==> config.mk <==
export PLATFORM = ihp-sg13g2
export DESIGN_NAME = ddr3_device_responder_flat
export DESIGN_NICKNAME = d
export VERILOG_FILES = /design/src/rtl/ddr3_device_responder_if.sv /design/src/rtl/ddr3_device_responder.sv /design/src/flat_wrapper.sv
export SDC_FILE = /design/constraint.sdc
export NUM_CORES = 1
export LEC_CHECK = 0
export ABC_CLOCK_PERIOD_IN_PS = 1400
export BUFFER_PORTS_ARGS = -buffer_cell sg13g2_buf_4
export CORE_MARGIN = 20
export CORE_UTILIZATION = 56
export CTS_BUF_LIST = sg13g2_buf_16
export CTS_CLUSTER_SIZE = 7
export DETAILED_ROUTE_END_ITERATION = 8
export PLACE_DENSITY_LB_ADDON = 0.25
export SLEW_MARGIN = 5
export SYNTH_ARGS = -nofsm -noshare
export SYNTH_HDL_FRONTEND = slang
export SYNTH_SLANG_ARGS = --single-unit
==> constraint.sdc <==
create_clock -name clk -period 1.4 [get_ports clk]
set_input_delay 0.14 -clock clk [delete_from_list [all_inputs] [get_ports clk]]
set_output_delay 0.14 -clock clk [all_outputs]
set_load 0.05 [all_outputs]
==> src/rtl/ddr3_device_responder_if.sv <==
// DDR3 pin bundle between a memory controller and the device responder.
// Command/address/write-data travel controller -> device; read data and its
// output-enable travel device -> controller.
//   ck_en, cs_n, ras_n, cas_n, we_n : CKE, chip select and command bits
//   address, bank_address           : row/column/mode value and bank/MR select
//   dq_in                           : write data from the controller
//   dq_out, dq_oe                   : read data and its one-cycle valid beat
interface ddr3_device_responder_if #(
  parameter int ADDRESS_BITWIDTH      = 15,
  parameter int BANK_ADDRESS_BITWIDTH = 3,
  parameter int DQ_BITWIDTH           = 16
);
  logic                             ck_en;
  logic                             cs_n;
  logic                             ras_n;
  logic                             cas_n;
  logic                             we_n;
  logic [ADDRESS_BITWIDTH-1:0]      address;
  logic [BANK_ADDRESS_BITWIDTH-1:0] bank_address;
  logic [DQ_BITWIDTH-1:0]           dq_in;
  logic [DQ_BITWIDTH-1:0]           dq_out;
  logic                             dq_oe;

  modport master (
    output ck_en, cs_n, ras_n, cas_n, we_n, address, bank_address, dq_in,
    input  dq_out, dq_oe
  );

  modport slave (
    input  ck_en, cs_n, ras_n, cas_n, we_n, address, bank_address, dq_in,
    output dq_out, dq_oe
  );
endinterface

==> src/rtl/ddr3_device_responder.sv <==
// SDR-simplified DDR3 device model for controller loopback. Decodes commands,
// tracks open banks/rows, stores write data in a small array indexed by
// {bank, low column bits}, returns read data after the CAS latency and flags
// the first protocol violation.
//   clk, reset        : clock, synchronous active-high reset
//   reset_n           : DDR reset pin, active-low, synchronous clear
//   ddr (slave)       : command/address/data pins
//   protocol_error    : sticky error flag
//   error_code        : code of the first error
//   refresh_count     : accepted REFRESH commands (wrapping)
//   open_bank_mask    : one bit per open bank
module ddr3_device_responder #(
  parameter int ADDRESS_BITWIDTH      = 15,
  parameter int BANK_ADDRESS_BITWIDTH = 3,
  parameter int DQ_BITWIDTH           = 16,
  parameter int COL_INDEX_BITS        = 3,
  parameter int DEFAULT_CL            = 5,
  parameter int DEFAULT_CWL           = 5
) (
  input  logic                                clk,
  input  logic                                reset,
  input  logic                                reset_n,
  ddr3_device_responder_if.slave              ddr,
  output logic                                protocol_error,
  output logic [2:0]                          error_code,
  output logic [15:0]                         refresh_count,
  output logic [2**BANK_ADDRESS_BITWIDTH-1:0] open_bank_mask
);
  localparam int NUM_BANKS  = 2**BANK_ADDRESS_BITWIDTH;
  localparam int IDX_BITS   = BANK_ADDRESS_BITWIDTH + COL_INDEX_BITS;
  localparam int MEM_DEPTH  = 2**IDX_BITS;
  localparam int PIPE_DEPTH = 16;

  typedef enum logic [2:0] {
    CMD_MRS       = 3'b000,
    CMD_REFRESH   = 3'b001,
    CMD_PRECHARGE = 3'b010,
    CMD_ACTIVATE  = 3'b011,
    CMD_WRITE     = 3'b100,
    CMD_READ      = 3'b101,
    CMD_ZQCL      = 3'b110,
    CMD_NOP       = 3'b111
  } cmd_e;

  logic                        clear;
  cmd_e                        cmd;
  logic [IDX_BITS-1:0]         cmd_idx;
  logic                        bank_open;
  logic                        any_open;
  logic [3:0]                  cl_q;
  logic [3:0]                  cwl_q;
  logic [3:0]                  mr0_cl;
  logic [3:0]                  mr2_cwl;

  logic                        do_act;
  logic                        do_rd;
  logic                        do_wr;
  logic                        do_pre;
  logic                        do_pre_all;
  logic                        do_ref;
  logic                        load_cl;
  logic                        load_cwl;
  logic                        err_hit;
  logic [2:0]                  err_code_now;

  // Latency pipelines: an entry is inserted at slot latency-1 and shifts one
  // slot toward 0 per cycle, so it acts exactly `latency` edges after issue and
  // keeps the latency in force when it was issued.
  logic [PIPE_DEPTH-1:0]       rd_valid;
  logic [PIPE_DEPTH-1:0]       wr_valid;
  logic [IDX_BITS-1:0]         rd_idx [PIPE_DEPTH];
  logic [IDX_BITS-1:0]         wr_idx [PIPE_DEPTH];

  logic [DQ_BITWIDTH-1:0]      mem [MEM_DEPTH];
  logic [ADDRESS_BITWIDTH-1:0] open_row [NUM_BANKS];

  assign clear     = reset | ~reset_n;
  assign cmd       = cmd_e'({ddr.ras_n, ddr.cas_n, ddr.we_n});
  assign cmd_idx   = {ddr.bank_address, ddr.address[COL_INDEX_BITS-1:0]};
  assign bank_open = open_bank_mask[ddr.bank_address];
  assign any_open  = |open_bank_mask;
  assign mr0_cl    = {1'b0, ddr.address[6:4]} + 4'd4;
  assign mr2_cwl   = {1'b0, ddr.address[5:3]} + 4'd5;

  always_comb begin
    do_act       = 1'b0;
    do_rd        = 1'b0;
    do_wr        = 1'b0;
    do_pre       = 1'b0;
    do_pre_all   = 1'b0;
    do_ref       = 1'b0;
    load_cl      = 1'b0;
    load_cwl     = 1'b0;
    err_hit      = 1'b0;
    err_code_now = 3'd0;
    if (ddr.ck_en && !ddr.cs_n) begin
      unique case (cmd)
        CMD_ACTIVATE: begin
          do_act = 1'b1;
          if (bank_open) begin
            err_hit      = 1'b1;
            err_code_now = 3'd1;
          end
        end
        CMD_READ: begin
          if (bank_open) do_rd = 1'b1;
          else begin
            err_hit      = 1'b1;
            err_code_now = 3'd2;
          end
        end
        CMD_WRITE: begin
          if (bank_open) do_wr = 1'b1;
          else begin
            err_hit      = 1'b1;
            err_code_now = 3'd3;
          end
        end
        CMD_PRECHARGE: begin
          if (ddr.address[10]) do_pre_all = 1'b1;
          else                 do_pre     = 1'b1;
        end
        CMD_REFRESH: begin
          do_ref = 1'b1;
          if (any_open) begin
            err_hit      = 1'b1;
            err_code_now = 3'd4;
          end
        end
        CMD_MRS: begin
          if (ddr.bank_address == BANK_ADDRESS_BITWIDTH'(0)) begin
            if (!ddr.address[2] && mr0_cl >= 4'd5 && mr0_cl <= 4'd11) load_cl = 1'b1;
            else begin
              err_hit      = 1'b1;
              err_code_now = 3'd5;
            end
          end else if (ddr.bank_address == BANK_ADDRESS_BITWIDTH'(2)) begin
            if (mr2_cwl <= 4'd8) load_cwl = 1'b1;
            else begin
              err_hit      = 1'b1;
              err_code_now = 3'd5;
            end
          end
          // An open bank is the more fundamental violation, so it wins the code.
          if (any_open) begin
            err_hit      = 1'b1;
            err_code_now = 3'd4;
          end
        end
        default: ;
      endcase
    end else if (!ddr.ck_en && !ddr.cs_n && cmd != CMD_NOP) begin
      err_hit      = 1'b1;
      err_code_now = 3'd6;
    end
  end

  always_ff @(posedge clk) begin
    if (clear) begin
      ddr.dq_out     <= '0;
      ddr.dq_oe      <= 1'b0;
      protocol_error <= 1'b0;
      error_code     <= 3'd0;
      refresh_count  <= 16'd0;
      open_bank_mask <= '0;
      cl_q           <= 4'(DEFAULT_CL);
      cwl_q          <= 4'(DEFAULT_CWL);
      rd_valid       <= '0;
      wr_valid       <= '0;
    end else begin
      rd_valid <= {1'b0, rd_valid[PIPE_DEPTH-1:1]};
      wr_valid <= {1'b0, wr_valid[PIPE_DEPTH-1:1]};
      for (int i = 0; i < PIPE_DEPTH - 1; i++) begin
        rd_idx[i] <= rd_idx[i+1];
        wr_idx[i] <= wr_idx[i+1];
      end
      if (do_rd) begin
        rd_valid[cl_q - 4'd1] <= 1'b1;
        rd_idx[cl_q - 4'd1]   <= cmd_idx;
      end
      if (do_wr) begin
        wr_valid[cwl_q - 4'd1] <= 1'b1;
        wr_idx[cwl_q - 4'd1]   <= cmd_idx;
      end

      // Reads the array before this edge's write lands: old data on a collision.
      ddr.dq_oe <= rd_valid[0];
      if (rd_valid[0]) ddr.dq_out <= mem[rd_idx[0]];

      if (do_act) begin
        open_bank_mask[ddr.bank_address] <= 1'b1;
        open_row[ddr.bank_address]       <= ddr.address;
      end
      if (do_pre_all)  open_bank_mask <= '0;
      else if (do_pre) open_bank_mask[ddr.bank_address] <= 1'b0;

      if (do_ref)   refresh_count <= refresh_count + 16'd1;
      if (load_cl)  cl_q  <= mr0_cl;
      if (load_cwl) cwl_q <= mr2_cwl;

      if (err_hit && !protocol_error) begin
        protocol_error <= 1'b1;
        error_code     <= err_code_now;
      end
    end
  end

  // Storage survives reset; only the pending write is cancelled.
  always_ff @(posedge clk) begin
    if (!clear && wr_valid[0]) mem[wr_idx[0]] <= ddr.dq_in;
  end
endmodule

==> src/flat_wrapper.sv <==
// flat-port wrapper written by rule: the top's interface ports become plain ports
module ddr3_device_responder_flat 
#(
  parameter int ADDRESS_BITWIDTH      = 15,
  parameter int BANK_ADDRESS_BITWIDTH = 3,
  parameter int DQ_BITWIDTH           = 16,
  parameter int COL_INDEX_BITS        = 3,
  parameter int DEFAULT_CL            = 5,
  parameter int DEFAULT_CWL           = 5
)
  (clk, reset, reset_n, protocol_error, error_code, refresh_count, open_bank_mask, ddr_ck_en, ddr_cs_n, ddr_ras_n, ddr_cas_n, ddr_we_n, ddr_address, ddr_bank_address, ddr_dq_in, ddr_dq_out, ddr_dq_oe);
  ddr3_device_responder_if #(.ADDRESS_BITWIDTH(ADDRESS_BITWIDTH), .BANK_ADDRESS_BITWIDTH(BANK_ADDRESS_BITWIDTH), .DQ_BITWIDTH(DQ_BITWIDTH)) ddr_i ();
  input  logic clk;
  input  logic reset;
  input  logic reset_n;
  output logic protocol_error;
  output logic [2:0] error_code;
  output logic [15:0] refresh_count;
  output logic [2**BANK_ADDRESS_BITWIDTH-1:0] open_bank_mask;
  input wire logic [$bits(ddr_i.ck_en)-1:0] ddr_ck_en;
  input wire logic [$bits(ddr_i.cs_n)-1:0] ddr_cs_n;
  input wire logic [$bits(ddr_i.ras_n)-1:0] ddr_ras_n;
  input wire logic [$bits(ddr_i.cas_n)-1:0] ddr_cas_n;
  input wire logic [$bits(ddr_i.we_n)-1:0] ddr_we_n;
  input wire logic [$bits(ddr_i.address)-1:0] ddr_address;
  input wire logic [$bits(ddr_i.bank_address)-1:0] ddr_bank_address;
  input wire logic [$bits(ddr_i.dq_in)-1:0] ddr_dq_in;
  output wire logic [$bits(ddr_i.dq_out)-1:0] ddr_dq_out;
  output wire logic [$bits(ddr_i.dq_oe)-1:0] ddr_dq_oe;
  assign ddr_i.ck_en = ddr_ck_en;
  assign ddr_i.cs_n = ddr_cs_n;
  assign ddr_i.ras_n = ddr_ras_n;
  assign ddr_i.cas_n = ddr_cas_n;
  assign ddr_i.we_n = ddr_we_n;
  assign ddr_i.address = ddr_address;
  assign ddr_i.bank_address = ddr_bank_address;
  assign ddr_i.dq_in = ddr_dq_in;
  assign ddr_dq_out = ddr_i.dq_out;
  assign ddr_dq_oe = ddr_i.dq_oe;
  ddr3_device_responder #(.ADDRESS_BITWIDTH(ADDRESS_BITWIDTH), .BANK_ADDRESS_BITWIDTH(BANK_ADDRESS_BITWIDTH), .DQ_BITWIDTH(DQ_BITWIDTH), .COL_INDEX_BITS(COL_INDEX_BITS), .DEFAULT_CL(DEFAULT_CL), .DEFAULT_CWL(DEFAULT_CWL)) u_core (.clk(clk), .reset(reset), .reset_n(reset_n), .ddr(ddr_i), .protocol_error(protocol_error), .error_code(error_code), .refresh_count(refresh_count), .open_bank_mask(open_bank_mask));
endmodule
==> flow_summary_export.csv, run 1 <==
group,metric,value,unit
floorplanning,tap_cells,0,
routing,metal2_length,118000,um
timing,slew_headroom,0.855,
timing,drv_slew,0,
critical_path,path_cells,"buf_4, buf_2, nor2b_1, nor2b_2, a22oi_1, nand4_1, nand4_1, o21ai_1",
place,io_buffers,79,
routing,vias_per_cell,6.05,
timing,hold_violations,0,
place,place.gp.congestion,0.525,
critical_path,r2r_end,"u_core.ddr.dq_out[10]",
pwr,powerDensity,638,mW/mm^2
routing,drc,0,
worst_hold_path,hp-class,"in -> reg",
synth,synth.avg_cell_area,26.8,um^2
synth,synth.area.top_cells,"dfrbpq_1, mux2_1, mux4_1, buf_4, buf_8",
place,dp_cells,5957,
worst_hold_path,min_path_cells,5,
worst_hold_path,hp-start,"ddr_ck_en",
pwr,power,90.6,mW
global_route,grt_remaining_overflow,0,
routing,first_iter_violations,1985,
routing,dr_total_vias,37900,
routing,dr.pass1.iters,5,
floorplanning,io_pins,87,
timing,clock-skew-final,0.0149,ns
timing,worstMarginPinSlew,0.364,ns
synth,ys_seq_elements,1301,
critical_path,endpoint_kind,"flop",
timing,worst_slack,-0.156,ns
critical_path,crit_top_cell,"nand4_1",
routing,wl_metal3,100000,um
cells_and_area,multiInputGateArea,0.0424,mm^2
place,hpwl,169000,um
synth,yosysTopAreaCellShare,0.568,
global_route,first_global_vias,40800,
clocking,clockBufferDepth,4,
place,place_ws,-0.305,ns
floorplanning,rows,117,
critical_path,cp_slowest_stage_delay,0.27,ns
cells_and_area,nFillCells,7579,
critical_path,cp_max_fo,7,
critical_path,crit_family,"simple AND/OR/NAND/NOR gates",
floorplanning,start_util,0.567,
floorplanning,die_area,0.238,mm^2
synth,synth_cell_types,39,
critical_path,crit_arrival,1.84,ns
global_route,gr-usage-all-layers,0.120,
critical_path,r2r_cells,8,
routing,metal4WireLength,6970,um
cells_and_area,synthToLayoutAreaGrowth,26.6,%
status,outcome,"complete, but fails checks",
timing,fin_crit_sh,1.11,
critical_path,slowest_stage,"dfrbpq_2",
global_route,grt_antenna_before_repair,3,
clocking,cts.sinks,1301,
floorplanning,core-area,0.198,mm^2
cells_and_area,layout-drive-gt1-share,0.148,
timing,min_period,1.56,ns
clocking,h-tree-depth,5,
run,max_cap_viol_count,0,
timing,setup_viol,29,
clocking,cts_buffers,235,
critical_path,start_kind,"flop",
timing,max_freq,643,MHz
cells_and_area,final_common_cell,"mux2_1",
clocking,clock_latency,0.43,ns
floorplanning,fp.dieW,487,um
synth,ys_warn_count,1,
routing,routed_wirelength,226000,um
critical_path,crit_required,1.68,ns
synth,synth_top_area_cell,"dfrbpq_1",
cells_and_area,finalNonFillerCells,6267,
routing,avgRoutedWirePerCell,36.0,um
critical_path,r2r_slack,-0.16,ns
synth,seq_area_frac_synth,0.568,
floorplanning,die_h,487,um
cells_and_area,nets,6293,
worst_hold_path,hold_path_end,"u_core.error_code[1]",
status,violations,"fanout limit, setup timing",
synth,synthesis.area,0.112,mm^2
pwr,p_leak,4750,nW
critical_path,worstReg2RegStart,"u_core.rd_idx[0][0]",
pwr,vdd_drop_max,26300,uV
synth,syn_inst,4192,
global_route,grt_max_degree,17,
global_route,grt_pass1_wl,328000,um
cells_and_area,final_util,0.718,
timing,grt_setup_unrepaired,"yes",
cells_and_area,seq_area,0.0638,mm^2
synth,synth-main-ff-cell,"dfrbpq_1",
timing,drv_fanout,2,
timing,hold_slack,0.101,ns
critical_path,worst-setup-path-type,"reg -> reg",
clocking,path_clk_slew,0.02,ns
clocking,cts_tree,"done",
clocking,clock-root-buffer,"buf_16",
cells_and_area,layout_common_cells,"mux2_1, tiehi, dfrbpq_1",
critical_path,path_buf_inv,2,
routing,drtAntennaViolNets,0,
layout make-up:
class / count / share of cell area
Antenna cell: 1 / 0.0000384
Clock buffer: 241 / 0.0770
Clock inverter: 11 / 0.000422
Inverter: 68 / 0.00268
Multi-Input combinational cell: 2333 / 0.298
Sequential cell: 1301 / 0.449
Tie cell: 1301 / 0.0665
Timing Repair Buffer: 1011 / 0.106
tightest hold or removal path, cell delays in order:
cell and delay [ns]:
buf_4 0.07, nor2_1 0.05, nand2_1 0.04, a21oi_1 0.06
mux2_1 0.12
worst max-delay path by stage:
stage / from / depth (start not counted) / slack, ns / to
floorplan: u_core.open_bank_mask[1] / 10 / 0.0004 / u_core.wr_idx[2][5]
global placement: u_core.rd_idx[0][2] / 10 / -0.30 / u_core.ddr.dq_out[7]
detailed placement: u_core.rd_idx[0][2] / 10 / -0.31 / u_core.ddr.dq_out[7]
CTS: u_core.rd_idx[0][2] / 10 / -0.16 / u_core.ddr.dq_out[10]
global route: u_core.rd_idx[0][2] / 10 / -0.23 / u_core.ddr.dq_out[10]
finish: u_core.rd_idx[0][0] / 8 / -0.16 / u_core.ddr.dq_out[10]
per-layer routing:
layer | up-vias | track usage | part of all wire
Metal3 | 832 | 0.196 | 0.44
Metal2 | 17700 | 0.288 | 0.52
Metal5 | - | 0.000484 | 0.0016
Metal1 | 19400 | - | -
Metal4 | 20 | 0.00464 | 0.031
metrics by stage:
step	cell area [um^2]	setup TNS, ns
final	142000	-1.78
after global routing	142000	-6.77
after CTS	141000	-2.23
after detailed placement	129000	-97.37
after global placement	129000	-84.03
after floorplan	122000	0
registers in the layout, indices dropped and copies added, names as in the netlist:
signal	count
u_core.mem	1024
u_core.wr_valid	16
u_core.refresh_count	16
u_core.ddr.dq_oe	1
u_core.cl_q	4
u_core.wr_idx	96
u_core.ddr.dq_out	16
u_core.cwl_q	4
u_core.open_bank_mask	8
u_core.rd_valid	16
u_core.protocol_error	1
u_core.error_code	3
u_core.rd_idx	96
report_power, final:
group | switching (mW) | internal, mW
logic | 1.67 | 1.37
clock network | 11.9 | 25.0
registers | 0.0806 | 50.5
total | 13.6 | 76.9
synthesized netlist by cell type (2+ instances only):
cell / n
and3_1: 3
nor3_2: 7
nor2_2: 4
mux4_1: 278
buf_8: 61
a21oi_1: 51
nor4_2: 6
buf_4: 169
inv_2: 3
nand2_1: 82
nor4_1: 6
o21ai_1: 88
xor2_1: 11
nor2b_1: 24
buf_2: 63
nand2_2: 6
nand2b_2: 2
inv_1: 64
nor2b_2: 2
or2_1: 11
nand3b_1: 10
buf_1: 196
and4_1: 9
mux2_1: 1389
xnor2_1: 6
a22oi_1: 51
and2_1: 30
a21o_1: 15
dfrbpq_1: 1301
nand2b_1: 37
nor3_1: 20
a221oi_1: 11
nand4_1: 28
nand3_1: 41
nor2_1: 103
cell families after synthesis:
| kind of cell | synth area share |
|---|---|
| mux | 0.319 |
| flops | 0.568 |
| buf+inv | 0.0559 |
| simple gates | 0.0350 |
| compound gates | 0.0193 |
| xor+xnor | 0.00220 |
| other cells | 0.0000647 |
timing repair:
item                                   CTS  global route
setup buffers                           19            18
endpoints found under the hold margin   83             0
pin swaps                               29            39
gates resized for setup                 82           120
setup endpoints to repair              144           452
hold buffers                            23             0
Note: power is estimated with default switching activity, not from simulation.
==> run 2: changes to the inputs <==
SETUP_SLACK_MARGIN = 0.05   (was default)
==> run 2 against run 1 <==
  * The run still ends with fanout limit, setup timing unresolved
  * Via count increased by 1.1%
  * Final cell count increased by 1.1%
  * Combinational power grew 1%
  * Flip-flop and latch count stayed put
  * Final area grew 0.42%
  * First-iteration DRC count decreased by 5.5%
  * Largest cell class unchanged
  * Largest power group unchanged
==> flow_summary_export.csv, run 2 (same netlist as run 1, synthesis figures left out) <==
group,metric,value,unit
cells_and_area,synthToLayoutAreaGrowth,27.1,%
routing,drc,0,
cells_and_area,nFillCells,7490,
critical_path,start_kind,"flop",
place,dp_cells,5999,
floorplanning,tap_cells,0,
pwr,p_leak,4720,nW
routing,first_iter_violations,1876,
floorplanning,start_util,0.567,
pwr,power.internal,77.0,mW
critical_path,crit_arrival,1.86,ns
global_route,first_global_vias,41400,
global_route,grt_pass1_wl,334000,um
timing,drv_slew,0,
worst_hold_path,hp-class,"in -> reg",
pwr,pwr-share-seq,0.559,
routing,drtAntennaViolNets,0,
cells_and_area,layout-drive-gt1-share,0.153,
place,place.gp.congestion,0.520,
critical_path,startpoint,"u_core.rd_idx[0][2]",
critical_path,endpoint_kind,"flop",
critical_path,path_cells,"buf_16, buf_16, buf_16, mux4_1, mux2_2, a22oi_1, nand4_1",
critical_path,cp_slowest_stage_delay,0.29,ns
cells_and_area,largest_register_ffs,1024,
timing,clock-skew-final,0.0168,ns
timing,hold_slack,0.0948,ns
clocking,cts_tree,"done",
clocking,path_clk_slew,0.02,ns
critical_path,cp_max_fo,8,
routing,avgRoutedWirePerCell,35.9,um
clocking,clock_latency,0.43,ns
clocking,cts_buffers,235,
cells_and_area,layout_common_cells,"mux2_1, tiehi, dfrbpq_1",
timing,drv_fanout,1,
critical_path,slowest_stage,"mux4_1",
critical_path,crit_required,1.69,ns
place,postPlaceCellArea,0.129,mm^2
pwr,powerDensity,635,mW/mm^2
critical_path,worstReg2RegStart,"u_core.rd_idx[0][2]",
routing,vias_per_cell,6.05,
floorplanning,io_pins,87,
status,outcome,"complete, but fails checks",
timing,tns,-2.07,ns
floorplanning,fp.dieW,487,um
timing,worst_slack,-0.172,ns
critical_path,crit_top_cell,"buf_16",
timing,grt_setup_unrepaired,"yes",
clocking,clockBufferDepth,4,
cells_and_area,finalNonFillerCells,6336,
pwr,p_clk_frac,0.407,
cells_and_area,final_common_cell,"mux2_1",
global_route,grt_max_degree,17,
pwr,vdd_drop_max,13700,uV
place,io_buffers,79,
cells_and_area,nets,6364,
worst_hold_path,hp-start,"ddr_we_n",
run,max_cap_viol_count,0,
global_route,grt_antenna_before_repair,1,
clocking,h-tree-depth,5,
status,violations,"fanout limit, setup timing",
global_route,grt_remaining_overflow,0,
timing,max_freq,636,MHz
timing,fin_crit_sh,1.12,
cells_and_area,multiInputGateArea,0.0424,mm^2
routing,routed_wirelength,228000,um
floorplanning,rows,117,
place,hpwl,172000,um
timing,min_period,1.57,ns
floorplanning,core-area,0.198,mm^2
pwr,power,90.6,mW
cells_and_area,antenna_cells,0,
clocking,clock-root-buffer,"buf_16",
pwr,p_sw_frac,0.150,
floorplanning,die_area,0.238,mm^2
timing,hold_violations,0,
cells_and_area,stdcell_area,0.143,mm^2
place,place_ws,-0.390,ns
timing,setup_viol,26,
routing,dr.pass1.iters,5,
critical_path,worst-setup-path-type,"reg -> reg",
pwr,pwr-share-comb,0.034,
pwr,p_sw,13.6,mW
cells_and_area,seq_area,0.0638,mm^2
timing,worstMarginPinSlew,0.409,ns
routing,dr_total_vias,38300,
cells_and_area,final_util,0.721,
global_route,gr-usage-all-layers,0.122,
floorplanning,die_h,487,um
clocking,cts.sinks,1301,
timing,slew_headroom,0.837,
run 2: cell types whose count changed in the layout (fill, tap and decap cells not counted), moves of 4 or more:
cell and change:
nand2_1 -7, nand2b_1 +5, buf_1 +33, buf_4 -21, buf_8 +19, nor2_2 +4, buf_2 +43, buf_16 -4
nor2_1 -4, nand2b_2 -5, nand2_2 +7
run 2: power by group through the flow:
stage | clock, mW | combinational, mW | sequential, mW
after CTS | 36.9 | 2.93 | 50.6
after floorplan | 0 | 1.92 | 51.0
after detailed placement | 0 | 2.81 | 51.0
after global placement | 0 | 2.78 | 51.0
after global routing | 38.3 | 3.30 | 50.6
final | 36.9 | 3.08 | 50.6
run 2: timing repair:
action	in CTS	in global routing
setup buffers	33	30
setup endpoints to repair	538	802
pin swaps	35	37
resized for setup	86	106
endpoints found under the hold margin	73	0
hold buffers	24	0
run 2: final timing paths:
| path | slack, ns | to | cells after the start |
|---|---|---|---|
| setup / recovery | -0.17 | u_core.ddr.dq_out[8] | 7 |
| hold / removal | 0.09 | u_core.error_code[0] | 4 |
| setup reg to reg | -0.17 | u_core.ddr.dq_out[8] | 7 |
| hold reg to reg | 0.27 | u_core.wr_valid[0] | 2 |
run 2: area by class of cell:
class,instances,area share
tie cells,1301,0.0662
inverters,68,0.00270
clock inverters,10,0.000382
repair buffers,1082,0.109
flip-flops and latches,1301,0.447
multi-input cells,2333,0.297
clock buffers,241,0.0767
run 2: critical path: cells and delay by family (launching register included):
family,cells,cell delay (ns)
flops,1,0.22
buf+inv,3,0.30
compound gates,1,0.27
mux,2,0.49
simple gates,1,0.15
run 2: routing by layer:
metal | track usage | vias up | wire length, um
Metal5 | 0.000896 | - | 466
Metal4 | 0.00339 | 10 | 6060
Metal3 | 0.198 | 733 | 101000
Metal2 | 0.294 | 18100 | 120000
Metal1 | - | 19500 | -
==> run 3: changes to the inputs <==
ABC_CLOCK_PERIOD_IN_PS = 1800   (was 1400)
CORE_UTILIZATION = 61   (was 56)
CTS_CLUSTER_DIAMETER = 120   (was default)
clock period = 1.8 ns   (was 1.4 ns; I/O delays follow)
==> run 3 against run 2 <==
  * Sequential share of layout area is 2.5 points higher
  * Largest power group unchanged
  * Total power is 23% lower
  * Setup slack better by 0.24 ns
  * Final area is 5.4% lower
  * The run ends with fanout limit unresolved
  * Global-route usage is 0.33 points higher
  * Largest cell class unchanged
  * Routed wire length is 4.3% lower
  * Clock power is 22% lower
  * Final cell count is 5.2% lower
  * Worst hold slack better by 0.018 ns
==> flow_summary_export.csv, run 3 (same netlist as run 1, synthesis figures left out) <==
group,metric,value,unit
clocking,clock-root-buffer,"buf_16",
clocking,h-tree-depth,5,
cells_and_area,final_common_cell,"mux2_1",
routing,first_iter_violations,1962,
cells_and_area,layout_common_cells,"mux2_1, dfrbpq_1, tiehi",
timing,fin_crit_sh,0.963,
routing,dr.pass1.iters,5,
global_route,grt_remaining_overflow,0,
clocking,path_clk_slew,0.03,ns
place,hpwl,160000,um
clocking,clock_latency,0.43,ns
timing,hold_slack,0.113,ns
routing,drc,0,
floorplanning,core-area,0.181,mm^2
floorplanning,fp.dieW,469,um
clocking,cts.sinks,1301,
place,postPlaceCellArea,0.123,mm^2
clocking,clockBufferDepth,4,
cells_and_area,largest_register_ffs,1024,
cells_and_area,synthToLayoutAreaGrowth,20.3,%
timing,min_period,1.73,ns
timing,setup_viol,0,
pwr,power,70.1,mW
routing,routed_wirelength,218000,um
timing,hold_violations,0,
global_route,grt_max_degree,17,
global_route,grt_antenna_before_repair,0,
critical_path,endpoint_kind,"flop",
cells_and_area,stdcell_area,0.135,mm^2
cells_and_area,nFillCells,6711,
global_route,gr-usage-all-layers,0.125,
timing,clock-skew-final,0.00953,ns
timing,tns,0,ns
floorplanning,rows,112,
cells_and_area,multiInputGateArea,0.0422,mm^2
pwr,p_leak,3970,nW
status,outcome,"complete, but fails checks",
routing,drtAntennaViolNets,0,
critical_path,crit_required,2.10,ns
routing,avgRoutedWirePerCell,36.3,um
cells_and_area,seq_area,0.0637,mm^2
global_route,first_global_vias,39900,
clocking,cts_buffers,235,
critical_path,path_cells,"dlygate4sd3_1, buf_4, buf_2, nand3b_1, nor4_2, nand3_1, dlygate4sd3_1, o21ai_1, nand2_1",
critical_path,worst-setup-path-type,"in -> reg",
timing,grt_setup_unrepaired,"yes",
cells_and_area,layout-drive-gt1-share,0.105,
global_route,grt_pass1_wl,320000,um
place,io_buffers,79,
critical_path,crit_arrival,2.03,ns
critical_path,cp_slowest_stage_delay,0.41,ns
critical_path,crit_top_cell,"dlygate4sd3_1",
timing,drv_slew,0,
place,place.gp.congestion,0.524,
timing,drv_fanout,2,
floorplanning,die_area,0.220,mm^2
floorplanning,io_pins,87,
clocking,cts_tree,"done",
floorplanning,die_h,469,um
floorplanning,tap_cells,0,
cells_and_area,nets,6040,
critical_path,start_kind,"input pin",
run,max_cap_viol_count,0,
routing,vias_per_cell,6.20,
worst_hold_path,hp-class,"in -> reg",
pwr,powerDensity,519,mW/mm^2
critical_path,slowest_stage,"dlygate4sd3_1",
routing,dr_total_vias,37200,
critical_path,cp_max_fo,8,
pwr,vdd_drop_max,11300,uV
floorplanning,start_util,0.619,
timing,slew_headroom,0.796,
cells_and_area,final_util,0.744,
timing,max_freq,577,MHz
status,violations,"fanout limit",
timing,worstMarginPinSlew,0.511,ns
run 3: path summary, 6_finish.rpt:
kind / start / slack, ns / to / cells after the start
setup / recovery: ddr_we_n / 0.07 / u_core.cwl_q[2] / 9
hold / removal: ddr_dq_in[13] / 0.11 / u_core.mem[23][13] / 3
setup reg to reg: u_core.rd_idx[0][2] / 0.10 / u_core.ddr.dq_out[4] / 7
hold reg to reg: u_core.rd_valid[7] / 0.27 / u_core.rd_valid[6] / 2
run 3: per-stage QoR:
step	setup WS, ns	std cells
global route	0.0105	6003
CTS	0.0702	5998
floorplan	0.281	5492
global placement	0.0453	5731
finish	0.0659	6004
detailed placement	0.000748	5731
run 3: metal layers:
metal   vias to the layer above  global-route usage  wire length [um]  part of all wire
Metal1                    18800                   -                 -                 -
Metal2                    17500               0.308            116000              0.53
Metal3                      872               0.200             95100              0.44
Metal4                       32             0.00368              6950             0.032
Metal5                        -                   0               144           0.00066
run 3: final cells by class:
type,instances,share of cell area
multi-input cells,2333,0.313
tie cells,1301,0.0700
flip-flops and latches,1301,0.472
clock buffers,241,0.0810
clock inverters,1,0.0000404
diodes,1,0.0000404
repair buffers,758,0.0610
inverters,68,0.00282
run 3: power by group:
part           internal (mW)  switching (mW)
Sequential              39.3          0.0584
Combinational          0.874            1.22
Clock                   19.4            9.15
run 3: repair_timing:
item | in CTS | in global routing
gates resized for setup | 0 | 11
setup endpoints to repair | 0 | 13
endpoints found under the hold margin | 61 | 0
hold buffers | 25 | 0
setup buffers | 0 | 5
run 3: critical path, delay by kind of cell:
kind	cells	cell delay, ns
buffers and inverters	4	1.02
AND/OR/NAND/NOR	4	0.79
AO/OA/AOI/OAI	1	0.05
